===== config.mk =====
export PLATFORM = ihp-sg13g2
export DESIGN_NAME = serializer_tx
export DESIGN_NICKNAME = d
export VERILOG_FILES = /design/src/rtl/serial_link_pkg.sv /design/src/rtl/cycle_timer.sv /design/src/rtl/serializer_tx.sv
export SDC_FILE = /design/constraint.sdc
export NUM_CORES = 1
export LEC_CHECK = 0
export BUFFER_PORTS_ARGS = -buffer_cell sg13g2_buf_2
export CAP_MARGIN = 20
export CELL_PAD_IN_SITES_DETAIL_PLACEMENT = 0
export CELL_PAD_IN_SITES_GLOBAL_PLACEMENT = 1
export CORE_ASPECT_RATIO = 1.4
export CORE_MARGIN = 22
export CORE_UTILIZATION = 28
export DETAILED_ROUTE_END_ITERATION = 16
export PLACE_DENSITY = 0.54
export SYNTH_ARGS = -nofsm -noshare
export SYNTH_HDL_FRONTEND = slang
export SYNTH_SLANG_ARGS = --single-unit

===== constraint.sdc =====
create_clock -name clock -period 1.9 [get_ports clock]
set_input_delay 0.38 -clock clock [delete_from_list [all_inputs] [get_ports clock]]
set_output_delay 0.38 -clock clock [all_outputs]
set_load 0.1 [all_outputs]

===== src/rtl/serial_link_pkg.sv =====
// Shared definitions for the serial link: FSM state encoding and default timing,
// used by both the serializer and the deserializer.
package serial_link_pkg;

    localparam int DEFAULT_DATA_WIDTH      = 8;
    localparam int DEFAULT_STROBE_CYCLES   = 10;
    localparam int DEFAULT_GAP_CYCLES      = 10;
    localparam int DEFAULT_WORD_GAP_CYCLES = 300;

    typedef enum logic [2:0] {
        ST_IDLE,
        ST_WAIT_RDY,
        ST_STROBE,
        ST_GAP,
        ST_WORD_GAP
    } link_state_e;

    function automatic int max3(input int a, input int b, input int c);
        int m;
        m = (a > b) ? a : b;
        return (m > c) ? m : c;
    endfunction

    // One counter serves every phase, so it is sized for the longest of them.
    function automatic int timer_width(input int strobe_cycles, input int gap_cycles,
                                       input int word_gap_cycles);
        int w;
        w = $clog2(max3(strobe_cycles, gap_cycles, word_gap_cycles) + 1);
        return (w < 1) ? 1 : w;
    endfunction

endpackage


===== src/rtl/cycle_timer.sv =====
// Loadable down-counter; done is high while the count sits at zero, so loading
// N-1 gives a phase that lasts exactly N cycles.
module cycle_timer
    import serial_link_pkg::*;
#(
    parameter int WIDTH = timer_width(DEFAULT_STROBE_CYCLES, DEFAULT_GAP_CYCLES,
                                      DEFAULT_WORD_GAP_CYCLES)
) (
    input  logic             clock,
    input  logic             reset,
    input  logic             load,
    input  logic [WIDTH-1:0] load_value,
    output logic             done
);

    logic [WIDTH-1:0] count;

    always_ff @(posedge clock) begin
        if (reset) begin
            count <= '0;
        end else if (load) begin
            count <= load_value;
        end else if (count != '0) begin
            count <= count - WIDTH'(1);
        end
    end

    assign done = (count == '0);

endmodule


===== src/rtl/serializer_tx.sv =====
// Parallel-to-serial transmitter: words are shifted out MSB-first, each bit qualified
// by a write_out strobe. Define SERIALIZER_TX_PARITY_EN to append an even-parity bit.
//
//   state        | meaning
//   -------------+-----------------------------------------------------------
//   ST_IDLE      | ready_out high, waiting for valid_in
//   ST_WAIT_RDY  | word latched, waiting for the remote receiver (status_in)
//   ST_STROBE    | write_out high, data_out carries the current bit
//   ST_GAP       | write_out low, data_out held; shift at the end
//   ST_WORD_GAP  | idle spacing after the last bit before ready_out returns
module serializer_tx
    import serial_link_pkg::*;
#(
    parameter int DATA_WIDTH      = DEFAULT_DATA_WIDTH,
    parameter int STROBE_CYCLES   = DEFAULT_STROBE_CYCLES,
    parameter int GAP_CYCLES      = DEFAULT_GAP_CYCLES,
    parameter int WORD_GAP_CYCLES = DEFAULT_WORD_GAP_CYCLES
) (
    input  logic                  clock,
    input  logic                  reset,
    input  logic [DATA_WIDTH-1:0] data_in,
    input  logic                  valid_in,
    output logic                  ready_out,
    input  logic                  status_in,
    output logic                  data_out,
    output logic                  write_out,
    output logic                  busy_out,
    output logic [7:0]            words_sent_out
);

`ifdef SERIALIZER_TX_PARITY_EN
    localparam int NUM_BITS = DATA_WIDTH + 1;
`else
    localparam int NUM_BITS = DATA_WIDTH;
`endif

    localparam int TW = timer_width(STROBE_CYCLES, GAP_CYCLES, WORD_GAP_CYCLES);
    localparam int CW = $clog2(NUM_BITS + 1);

    localparam bit            HAS_WORD_GAP  = (WORD_GAP_CYCLES > 0);
    localparam logic [TW-1:0] STROBE_LOAD   = TW'(STROBE_CYCLES - 1);
    localparam logic [TW-1:0] GAP_LOAD      = TW'(GAP_CYCLES - 1);
    localparam logic [TW-1:0] WORD_GAP_LOAD = TW'(HAS_WORD_GAP ? WORD_GAP_CYCLES - 1 : 0);
    localparam logic [CW-1:0] LAST_BIT      = CW'(NUM_BITS - 1);

    link_state_e         state;
    logic [NUM_BITS-1:0] shift_reg;
    logic [NUM_BITS-1:0] load_word;
    logic [CW-1:0]       bit_cnt;

    logic          timer_done;
    logic          timer_load;
    logic [TW-1:0] timer_value;
    logic          last_bit;
    logic          start_strobe;
    logic          start_gap;
    logic          start_word_gap;

`ifdef SERIALIZER_TX_PARITY_EN
    assign load_word = {data_in, ^data_in};
`else
    assign load_word = data_in;
`endif

    // Timer reloads happen on the same edge as the state change they time.
    always_comb begin
        last_bit       = (bit_cnt == LAST_BIT);
        start_strobe   = ((state == ST_WAIT_RDY) && status_in) ||
                         ((state == ST_GAP) && timer_done && !last_bit);
        start_gap      = (state == ST_STROBE) && timer_done;
        start_word_gap = HAS_WORD_GAP && (state == ST_GAP) && timer_done && last_bit;

        timer_load  = start_strobe || start_gap || start_word_gap;
        timer_value = STROBE_LOAD;
        if (start_gap) begin
            timer_value = GAP_LOAD;
        end else if (start_word_gap) begin
            timer_value = WORD_GAP_LOAD;
        end
    end

    cycle_timer #(
        .WIDTH (TW)
    ) u_timer (
        .clock      (clock),
        .reset      (reset),
        .load       (timer_load),
        .load_value (timer_value),
        .done       (timer_done)
    );

    always_ff @(posedge clock) begin
        if (reset) begin
            state          <= ST_IDLE;
            ready_out      <= 1'b1;
            data_out       <= 1'b0;
            write_out      <= 1'b0;
            busy_out       <= 1'b0;
            words_sent_out <= '0;
            shift_reg      <= '0;
            bit_cnt        <= '0;
        end else begin
            case (state)
                ST_IDLE: begin
                    if (valid_in && ready_out) begin
                        shift_reg <= load_word;
                        bit_cnt   <= '0;
                        ready_out <= 1'b0;
                        busy_out  <= 1'b1;
                        state     <= ST_WAIT_RDY;
                    end
                end

                ST_WAIT_RDY: begin
                    if (status_in) begin
                        data_out  <= shift_reg[NUM_BITS-1];
                        write_out <= 1'b1;
                        state     <= ST_STROBE;
                    end
                end

                ST_STROBE: begin
                    if (timer_done) begin
                        write_out <= 1'b0;
                        state     <= ST_GAP;
                    end
                end

                ST_GAP: begin
                    if (timer_done) begin
                        shift_reg <= {shift_reg[NUM_BITS-2:0], 1'b0};
                        bit_cnt   <= bit_cnt + CW'(1);
                        if (last_bit) begin
                            words_sent_out <= words_sent_out + 8'd1;
                            if (HAS_WORD_GAP) begin
                                state <= ST_WORD_GAP;
                            end else begin
                                ready_out <= 1'b1;
                                busy_out  <= 1'b0;
                                state     <= ST_IDLE;
                            end
                        end else begin
                            // Next bit appears together with the rising strobe.
                            data_out  <= shift_reg[NUM_BITS-2];
                            write_out <= 1'b1;
                            state     <= ST_STROBE;
                        end
                    end
                end

                ST_WORD_GAP: begin
                    if (timer_done) begin
                        ready_out <= 1'b1;
                        busy_out  <= 1'b0;
                        state     <= ST_IDLE;
                    end
                end

                default: begin
                    state <= ST_IDLE;
                end
            endcase
        end
    end

endmodule


== After elaboration in Yosys (flattened, before gate mapping) ==
Cells that the tools add are included.

* $add $sub $neg: 3
* Equal/unequal tests: 11
* Muxes and demuxes: 31
* Reduce and logical (&&, ||, !) cells: 24

{| class="wikitable"
|+ Operator list
! kind !! count
|-
| 2-to-1 mux 9 bit || 4
|-
| 2-to-1 mux 3 bit || 6
|-
| 2-to-1 mux 8 bit || 2
|-
| case mux 8 bit (2 select lines) || 1
|-
| case mux 3 bit (5 select lines) || 1
|-
| != test 2 bit (second input constant) || 6
|-
| 2-to-1 mux 1 bit || 10
|-
| AND reduction 5 bit || 2
|-
| zero test 9 bit || 1
|-
| AND reduction 3 bit || 3
|-
| nonzero test 9 bit || 1
|-
| subtractor 9 x 1 -> 9 bit (second input constant) || 1
|-
| adder 8 x 1 -> 8 bit (second input constant) || 1
|-
| 2-to-1 mux 4 bit || 2
|-
| case mux 4 bit (2 select lines) || 1
|-
| nonzero test 2 bit || 4
|-
| == test 3 x 2 -> 1 bit (second input constant) || 2
|-
| logical AND 1 bit || 6
|-
| case mux 1 bit (2 select lines) || 3
|-
| adder 4 x 1 -> 4 bit (second input constant) || 1
|-
| == test 4 x 3 -> 1 bit (second input constant) || 1
|-
| AND reduction 4 bit || 1
|-
| == test 3 x 1 -> 1 bit (second input constant) || 1
|-
| == test 3 bit (second input constant) || 1
|-
| other kinds (5) || 7
|}

* Bits in registers: 36
* Input bits: 12
* Output and inout port bits: 12

== Longest topological paths before layout ==
Gate-level depths: netlist (run 1).

* Depth in word-level cells: 7
* Depth in mapped cells: 8
* Depth with buffers taken out: 5

== Hierarchy ==
Synthesis (run 1) repeated with hierarchy kept, for this count alone.

* Cell total of the unflattened synthesis: 228
* Area total of the unflattened synthesis: 3606.9 µm²

{| class="wikitable"
|+ By module, submodules not included
! module !! instances !! cells an instance !! area each (µm²) !! sequential area each (µm²)
|-
| serializer_tx || 1 || 165 || 2643.5 || 1322.7
|-
| cycle_timer || 1 || 63 || 963.4 || 440.9
|}

== Worst setup path before layout (run 1) ==
OpenSTA, ideal clock, no wires.

* Kind: register to register
* Start point: reg words_sent_out[2]
* End point: reg words_sent_out[7]
* Data arrival time: 1.189 ns
* Setup slack: 0.587 ns
* Cell stages (with the launch flop): 6
* Buffers on the path: 0
* Cells stage by stage: dfrbpq_1 -> nand4_1 -> nor4_2 -> nand4_1 -> xor2_1 -> nor2_1

* Longest elaborated chain between the ends: 1

{| class="wikitable"
|+ Ends and longest elaborated chain
! element !! line !! text
|-
| start, declared || serializer_tx.sv:28 || <nowiki>output logic [7:0] words_sent_out</nowiki>
|-
| start signal, assigned || serializer_tx.sv:134 || <nowiki>words_sent_out <= words_sent_out + 8'd1;</nowiki>
|-
| adder 8 x 1 -> 8 bit || serializer_tx.sv:134 ||
|}

Every way passes these cells.
A chain may end at the register's enable or synchronous reset.

== Worst setup path in the final report (run 1) ==
* Start point: reg u_timer.count[0]
* End point: reg shift_reg[2]

* Longest elaborated chain between the ends: 3

{| class="wikitable"
|+ Ends and longest elaborated chain
! element !! line !! text
|-
| start, declared || cycle_timer.sv:16 || <nowiki>logic [WIDTH-1:0] count;</nowiki>
|-
| start signal, assigned || cycle_timer.sv:22 || <nowiki>count <= load_value;</nowiki>
|-
| start signal, assigned || cycle_timer.sv:24 || <nowiki>count <= count - WIDTH'(1);</nowiki>
|-
| zero test 9 bit || cycle_timer.sv:28 || <nowiki>assign done = (count == '0);</nowiki>
|-
| != test 2 bit (no source line) || n/a ||
|-
| AND reduction 3 bit (no source line) || n/a ||
|-
| end signal, assigned || serializer_tx.sv:106 || <nowiki>shift_reg <= load_word;</nowiki>
|-
| end signal, assigned || serializer_tx.sv:131 || <nowiki>shift_reg <= {shift_reg[NUM_BITS-2:0], 1'b0};</nowiki>
|-
| end, declared || serializer_tx.sv:47 || <nowiki>logic [NUM_BITS-1:0] shift_reg;</nowiki>
|}

Every way passes these cells.

==> run metrics, run 1 <==
DR DRC count 0; CTS tree built; CTS H-tree depth 3; Initial Util 0.285; nets 288; Worst-Margin Slew 0.339 ns; DP Cell Count 265; Die Ht 175 um; Psw 0.566 mW; Hold WC Path Type reg2reg; CTS sink count 36; Die Footprint 24000 um^2; Slowest-stage cell, CP nor4_2; Avg Cell Area, Syn 16.7 um^2; max incr delay on CP 0.34 ns; total track usage 0.0380; Core ar. 12000 um^2; fin crit period 1.38 ns; compound-gate portion of the synthesized area 0.118; max reg flops 9; footprint of the multi-input gates roughly 1500 um^2; fin. max-slew vios 0; sequential share of power 0.580; first-pass GRT wire length 9.80 mm; pins over their fanout limit 0; cell taking the most area after synthesis dfrbpq_1; DRT iter0 DRCs 63; most frequent cells after synthesis dfrbpq_1 (36), a21oi_1 (30), nand2_1 (23); xor/xnor share of the synthesized area 0.0383; Yosys cell types 27; Fill cells between 800 and 900; Skew-Pair Late Insertion Delay 0.23 ns; Max Cap Viol 0; DRT antenna net count 0; Post-CTS Setup Inserts 0; synthesized area 3410 um^2; vias in the first global route 1561; share of layout cells above drive strength 1 0.129; via/cell ratio around 5.3; register area approximately 1800 um^2; Pint 1.54 mW; initial antenna violation count 0; Detailed Route WL 6.07 mm; crit-path max FO 8; combinational share of power 0.248; clock network fraction of total power 0.172; Peak VDD IR 3610 uV; hold buffer count at CTS 0; Area Overhead vs Synth 17.6%; CTS max path bufs 2; Slew HR 0.865; outcome finished, final reports clean; total gr overflow 0; n_taps 0; simple-gate portion of the synthesized area 0.243; Required @ worst endpoint approximately 2.0 ns; cts repair resizes 0; Port Buffers 23; GPL Wtd Cong approximately 0.46; final hold violations 0; Worst path top cell family by delay simple AND/OR/NAND/NOR gates; CTS clk-pin slew, worst paths ~0.04 ns; fin util 0.335; detailed-route wire length per cell 21.8 um; root buf cell buf_4; Max Clk Rate 724 MHz; Yosys reg bits 36; crit path kind reg2reg; CP Buf/Inv Count 1; clk_skew 0.00329 ns; Top FF cell, synth dfrbpq_1; PD cells about 530 nW/um^2; CP Cell Sequence or3_1, nor4_2, nor2_2, buf_1, nand2_1, a21oi_1; synth warn 1; Finished Layout Cells 278; critical path arrival 1.48 ns; TritonRoute pass-1 iters 4; main combinational cell family by area after synthesis simple AND/OR/NAND/NOR gates; Seq/Total Area, Yosys 0.517; Fin Setup TNS 0 ns; die width 137 um; largest net degree at the start of global routing 9; most common cell in the netlist dfrbpq_1; Sw Ratio 0.269; leakage 503 nW; Mapped Cells 204; hpwl dp 4.66 mm; Crit. End Element flop; Tcrit/Tclk final 0.726; ANT cells 0; unrepaired setup endpoints after global routing false; Num CTS Buffers 9; Vias ~1.5k; final number of setup-violating endpoints 0; Synth top area share 0.517; # rows 34; startpoint types flop; largest cells by area after synthesis dfrbpq_1 (52%), a21oi_1 (8.0%), nand2_1 (4.9%); mux contribution to synthesized area 0.0426; io pins 24
==> path summary, 6_finish.rpt <==
check	depth (start not counted)	slack, ns	to	startpoint
max	6	0.52	shift_reg[2]	u_timer.count[0]
min	2	0.30	shift_reg[4]	shift_reg[4]
max reg2reg	6	0.52	shift_reg[2]	u_timer.count[0]
min reg2reg	2	0.30	shift_reg[4]	shift_reg[4]
==> worst register-to-register path: stages, from the launching register on <==
cell and delay, ns:
dfrbpq_1 0.21, or3_1 0.26, nor4_2 0.34, nor2_2 0.15, buf_1 0.18, nand2_1 0.07
a21oi_1 0.06
==> area by class of cell <==
class,count,area share
clock buffers,9,0.0326
clock inverters,4,0.00543
inverters,4,0.00543
multi-input cells,153,0.376
flip-flops and latches,36,0.440
tie cells,36,0.0652
repair buffers,36,0.0756
==> per-stage QoR <==
stage	cell area [um^2]	worst slack, ns	hold slack (ns)	power (mW)
after floorplan	3660	0.587	0.273	1.65
after global placement	3860	0.524	0.285	1.77
final	4010	0.520	0.298	2.11
after global routing	4010	0.391	0.313	2.24
after detailed placement	3860	0.500	0.290	1.77
after CTS	4010	0.496	0.301	2.14
==> power by group through the flow <==
stage / clock network [mW] / registers [mW] / logic [mW]
after floorplan: 0 / 1.27 / 0.378
final: 0.363 / 1.22 / 0.523
after CTS: 0.383 / 1.22 / 0.537
after global placement: 0 / 1.24 / 0.530
after global routing: 0.412 / 1.23 / 0.591
after detailed placement: 0 / 1.24 / 0.534
==> placed cells by master, fill, tap and decap left out, types with 4 or more instances in the layout <==
cell / instances
inv_1: 8
dfrbpq_1: 36
nor2_1: 22
nand2_1: 23
buf_4: 9
mux2_1: 8
nand3_1: 9
tiehi: 36
a21oi_1: 30
nor2b_1: 6
nor3_1: 4
nand2b_1: 5
buf_1: 13
xor2_1: 9
nand4_1: 4
or3_1: 4
o21ai_1: 13
buf_2: 23
==> logic make-up (layout without fill, tap and decap cells) <==
family / after synthesis / in the layout
muxes: 8 / 8
other: 1 / 36
AOI/OAI and AO/OA: 44 / 44
DFF: 36 / 36
buffers and inverters: 14 / 53
xor gates and xnor gates: 9 / 9
and+or+nand+nor: 92 / 92
==> layer usage <==
| metal | wire, um | vias to the layer above | track usage |
|---|---|---|---|
| Metal2 | 3770 | 625 | 0.105 |
| Metal1 | - | 842 | - |
| Metal4 | 9 | 0 | 0 |
| Metal5 | 0 | - | 0 |
| Metal3 | 2300 | 6 | 0.0535 |
(Power assumes the default switching activity.)
==> run 2: changes to the inputs <==
Clock period 1.9 ns to 1.3 ns, I/O delays scaled along.
==> run metrics, run 2 (synthesis gave the netlist of run 1 again) <==
outcome finished, final reports clean; detailed-route wire length per cell 21.6 um; Initial Util 0.285; root buf cell buf_4; GPL Wtd Cong 0.468; crit path kind reg2reg; sequential share of power 0.560; Skew-Pair Late Insertion Delay 0.23 ns; startpoint types flop; Worst path top cell family by delay buffers and inverters; first-pass GRT wire length 10.5 mm; Peak VDD IR 8850 uV; unrepaired setup endpoints after global routing false; CTS H-tree depth 3; DR DRC count 0; CP Cell Sequence nand3b_1, buf_4, buf_1, buf_1, mux2_1, nand2_1, a21oi_1; Detailed Route WL 6.32 mm; CTS max path bufs 2; io pins 24; most frequent CP cell buf_1; leakage a little under 500 nW; via/cell ratio 5.28; DRT antenna net count 0; Num CTS Buffers 9; Finished Layout Cells 293; die width 137 um; max incr delay on CP 0.23 ns; CTS clk-pin slew, worst paths 0.04 ns; final hold violations 0; Max Clk Rate 852 MHz; Fill cells around 830; Slew HR 0.895; vias in the first global route ~1.7k; clock network fraction of total power 0.174; PD cells approximately 770 nW/um^2; hpwl dp a little under 5 mm; fin. max-slew vios 0; Required @ worst endpoint 1.41 ns; critical path arrival 1.28 ns; # rows 34; crit-path max FO 8; pins over their fanout limit 0; Pint 2.32 mW; clk_skew 0.00385 ns; Area Overhead vs Synth 21.3%; n_taps 0; Sw Ratio 0.269; DRT iter0 DRCs 89; fin crit period approximately 1.2 ns; commonest non-fill, non-tap cell in the layout tiehi; DP Cell Count roughly 280; Port Buffers 23; initial antenna violation count 0; Metal3 wire len 2.28 mm; CTS tree built; Slowest-stage cell, CP buf_1; CP Buf/Inv Count 3; Psw approximately 0.85 mW; TritonRoute pass-1 iters 4; Die Footprint 24000 um^2; total track usage 0.0400; largest net degree at the start of global routing 9; max reg flops 9; Worst-Margin Slew 0.262 ns; CTS sink count 36; Vias approximately 1.5k; Max Cap Viol 0; Hold WC Path Type in2reg; Metal2 wire length 4.00 mm; ANT cells 0; Crit. End Element flop; share of layout cells above drive strength 1 0.150; Core ar. ~12000 um^2; Tcrit/Tclk final 0.903; Metal4 WL 42 um; final number of setup-violating endpoints 0; Fin Setup TNS 0 ns; nets approximately 300; Die Ht 175 um; total gr overflow 0; combinational share of power 0.265; most frequent cells in the layout tiehi (36), dfrbpq_1 (33), a21oi_1 (30)
[run 2: changes by cell type in the layout (fill, tap and decap cells not counted), sizes merged]
cell,change
buf,+15
[run 2: timing repair]
action	CTS	global route
endpoints found under the hold margin	0	0
resized for setup	0	1
hold buffers	0	0
setup buffers	0	2
endpoints found under the setup margin	0	14
[run 2: area by class of cell]
| cell class | instances | area, um^2 | share of cell area |
|---|---|---|---|
| tie cells | 36 | 261 | 0.0632 |
| multi-input cells | 153 | 1510 | 0.364 |
| clock buffers | 11 | 145 | 0.0351 |
| repair buffers | 49 | 412 | 0.0996 |
| inverters | 4 | 21.8 | 0.00526 |
| clock inverters | 4 | 21.8 | 0.00526 |
| flip-flops and latches | 36 | 1770 | 0.428 |
[run 2: metal layers]
layer,up-vias,track usage,share of wire
Metal1,869,-,-
Metal2,670,0.115,0.63
Metal3,8,0.0535,0.36
Metal4,0,0,0.0066
Metal5,-,0,0
[run 2: power by group through the flow]
stage	Sequential [mW]	Clock, mW	Combinational (mW)
2_1_floorplan	1.86	0	0.553
3_3_place_gp	1.80	0	0.839
3_5_place_dp	1.80	0	0.827
4_1_cts	1.78	0.575	0.832
5_1_grt	1.79	0.630	0.943
6_report	1.78	0.553	0.841
[run 2: path summary, 6_finish.rpt]
check / endpoint / slack (ns) / startpoint / cells after the start
max: shift_reg[1] / 0.13 / state[2] / 7
max reg2reg: shift_reg[1] / 0.13 / state[2] / 7
min: u_timer.count[3] / 0.18 / reset / 2
min reg2reg: shift_reg[0] / 0.29 / shift_reg[0] / 2
[run 2: through the flow]
step	area (um^2)	util	setup slack, ns	total power, mW	hold slack (ns)
4_1_cts	4110	0.344	0.0427	3.19	0.180
3_5_place_dp	3940	0.330	0.0606	2.62	0.287
3_3_place_gp	3940	0.330	0.0661	2.64	0.283
2_1_floorplan	3670	-	0.00220	2.41	0.273
6_report	4140	0.346	0.126	3.17	0.180
5_1_grt	4140	0.346	0.0245	3.37	0.171
[run 2: worst reg2reg max path, stage delays in order, from the launching register on]
cell and delay [ns]:
dfrbpq_1 0.19, nand3b_1 0.08, buf_4 0.11, buf_1 0.12
buf_1 0.23, mux2_1 0.22, nand2_1 0.04, a21oi_1 0.07
==> run 3: changes to the inputs <==
Settings changed: ABC_AREA set to 1, PLACE_DENSITY 0.54 to 0.55.
==> run metrics, run 3 <==
compound-gate portion of the synthesized area 0.0989; combinational share of power 0.356; synthesized area 3490 um^2; Port Buffers 23; Worst path top cell family by delay simple AND/OR/NAND/NOR gates; n_taps 0; Seq/Total Area, Yosys 0.506; Hold Slack about 0.21 ns; Psw between 1 and 1.5 mW; sequential share of power 0.501; Initial Util 0.288; Peak VDD IR 5010 uV; Required @ worst endpoint around 1.4 ns; total gr overflow 0; Vias 1743; max incr delay on CP approximately 0.19 ns; Finished Layout Cells 359; simple-gate portion of the synthesized area 0.297; CTS max path bufs 2; Num CTS Buffers 9; Mapped Cells 239; Yosys reg bits 36; startpoint types flop; crit-path max FO 8; Tcrit/Tclk final 0.971; hpwl dp between 5 and 6 mm; Max Clk Rate 792 MHz; largest net degree at the start of global routing 9; largest cells by area after synthesis dfrbpq_1 (51%), a21oi_1 (8.6%), nand2_1 (7.3%); critical path arrival 1.38 ns; first-pass GRT wire length roughly 11 mm; DRT iter0 DRCs between 70 and 80; Die Ht roughly 180 um; fin util 0.388; Pint 2.66 mW; final hold violations 0; fin crit period roughly 1.3 ns; max reg flops 9; via/cell ratio 4.86; CTS clk-pin slew, worst paths 0.04 ns; CTS H-tree depth 3; share of layout cells above drive strength 1 0.256; most common cell in the netlist dfrbpq_1; # rows 34; Worst-Margin Slew 0.219 ns; root buf cell buf_4; GPL Wtd Cong 0.498; outcome finished, final reports clean; total track usage 0.0418; Skew-Pair Late Insertion Delay 0.23 ns; leakage 473 nW; mux contribution to synthesized area 0; vias in the first global route 1797; main combinational cell family by area after synthesis simple AND/OR/NAND/NOR gates; hold buffer count at CTS 0; Fin Setup TNS 0 ns; Synth top area share 0.506; DRT antenna net count 0; Area Overhead vs Synth 34.6%; final number of setup-violating endpoints 0; Slew HR 0.913; Final Total Pwr 3.73 mW; pins over their fanout limit 0; most frequent cells in the layout buf_1 (40), tiehi (36), dfrbpq_1 (35); Crit. End Element flop; synth warn 1; most frequent cells after synthesis dfrbpq_1 (36), nand2_1 (35), a21oi_1 (33); detailed-route wire length per cell 19.5 um; fin. max-slew vios 0; xor/xnor share of the synthesized area 0.0250; Slowest-stage cell, CP dfrbpq_2; initial antenna violation count 0; Die Footprint 24300 um^2; PD cells 795 nW/um^2; commonest non-fill, non-tap cell in the layout buf_1; clk_skew 0.00402 ns; TritonRoute pass-1 iters 4; CP Buf/Inv Count 2; Yosys cell types 24; die width 138 um; DP Cell Count 330; DR DRC count 0; Hold WC Path Type in2reg; Top FF cell, synth dfrbpq_1; Max Cap Viol 0; Detailed Route WL between 7 and 8 mm; ANT cells 0; nets between 300 and 400; cell taking the most area after synthesis dfrbpq_1; Core ar. 12100 um^2; crit path kind reg2reg; CTS sink count 36; CTS tree built; Avg Cell Area, Syn between 10 and 15 um^2; unrepaired setup endpoints after global routing true; clock network fraction of total power 0.143; Sw Ratio 0.288; CP Cell Sequence nor2_2, nand2_2, nor3_2, nand3_1, nor2_2, nand3_1, nand2_2, inv_2, buf_8, nor2_1, nor3_1; io pins 24
[run 3: changes by cell type after synthesis, sizes merged, moves of 5 or more]
cell	before	now
nor3	5	19
o21ai	13	5
nor2b	6	14
xor2	9	0
inv	4	34
nor2	23	30
mux2	8	0
buf	10	5
nand2	23	39
xnor2	0	6
[run 3: metal layers]
metal,wire length [um],part of all wire,vias to the layer above,GRT usage
Metal1,-,-,998,-
Metal2,4330,0.62,724,0.119
Metal3,2600,0.37,21,0.0567
Metal4,81,0.012,0,0
Metal5,0,0,-,0
[run 3: what timing repair did]
item | CTS | global route
pin swaps | 4 | 13
cloned | 0 | 0
setup buffers | 8 | 13
gates resized for setup | 4 | 36
endpoints found under the setup margin | 10 | 33
[run 3: power by group through the flow]
stage,logic (mW),registers [mW],clock network (mW)
2_1_floorplan,0.634,1.98,0
3_3_place_gp,1.09,1.88,0
3_5_place_dp,1.08,1.89,0
4_1_cts,1.17,1.87,0.559
5_1_grt,1.47,1.89,0.611
6_report,1.33,1.87,0.534
[run 3: kinds of logic (layout without fill, tap and decap cells)]
family          count (synthesis)  in the layout
flops                          36             36
simple gates                  119            119
compound gates                 38             38
buf+inv                        39            124
xor+xnor                        6              6
other cells                     1             36
[run 3: worst paths after layout]
kind | start | end | slack [ns] | cells after the start
worst min-delay path | data_in[0] | shift_reg[0] | 0.21 | 3
worst min register to register | bit_cnt[1] | bit_cnt[1] | 0.28 | 2
worst max-delay path | u_timer.count[2] | bit_cnt[3] | 0.04 | 11
worst max register to register | u_timer.count[2] | bit_cnt[3] | 0.04 | 11
[run 3: worst register-to-register path: stages, from the launching register on]
cell and delay, ns:
dfrbpq_2 0.19, nor2_2 0.06, nand2_2 0.06, nor3_2 0.11, nand3_1 0.13, nor2_2 0.09, nand3_1 0.15, nand2_2 0.14
inv_2 0.06, buf_8 0.09, nor2_1 0.06, nor3_1 0.04
[run 3: layout make-up]
type,count,area (um^2)
fillers,828,7400
inverters,34,198
multi-input cells,163,1580
flip-flops and latches,36,1770
repair buffers,77,733
tie cells,36,261
clock buffers,9,131
clock inverters,4,21.8
[run 3: stage by stage]
stage	setup slack, ns	cell area, um^2
2_1_floorplan	0.0108	3740
3_3_place_gp	-0.0156	4210
3_5_place_dp	-0.0268	4210
4_1_cts	0.00827	4460
5_1_grt	-0.0795	4690
6_report	0.0374	4690
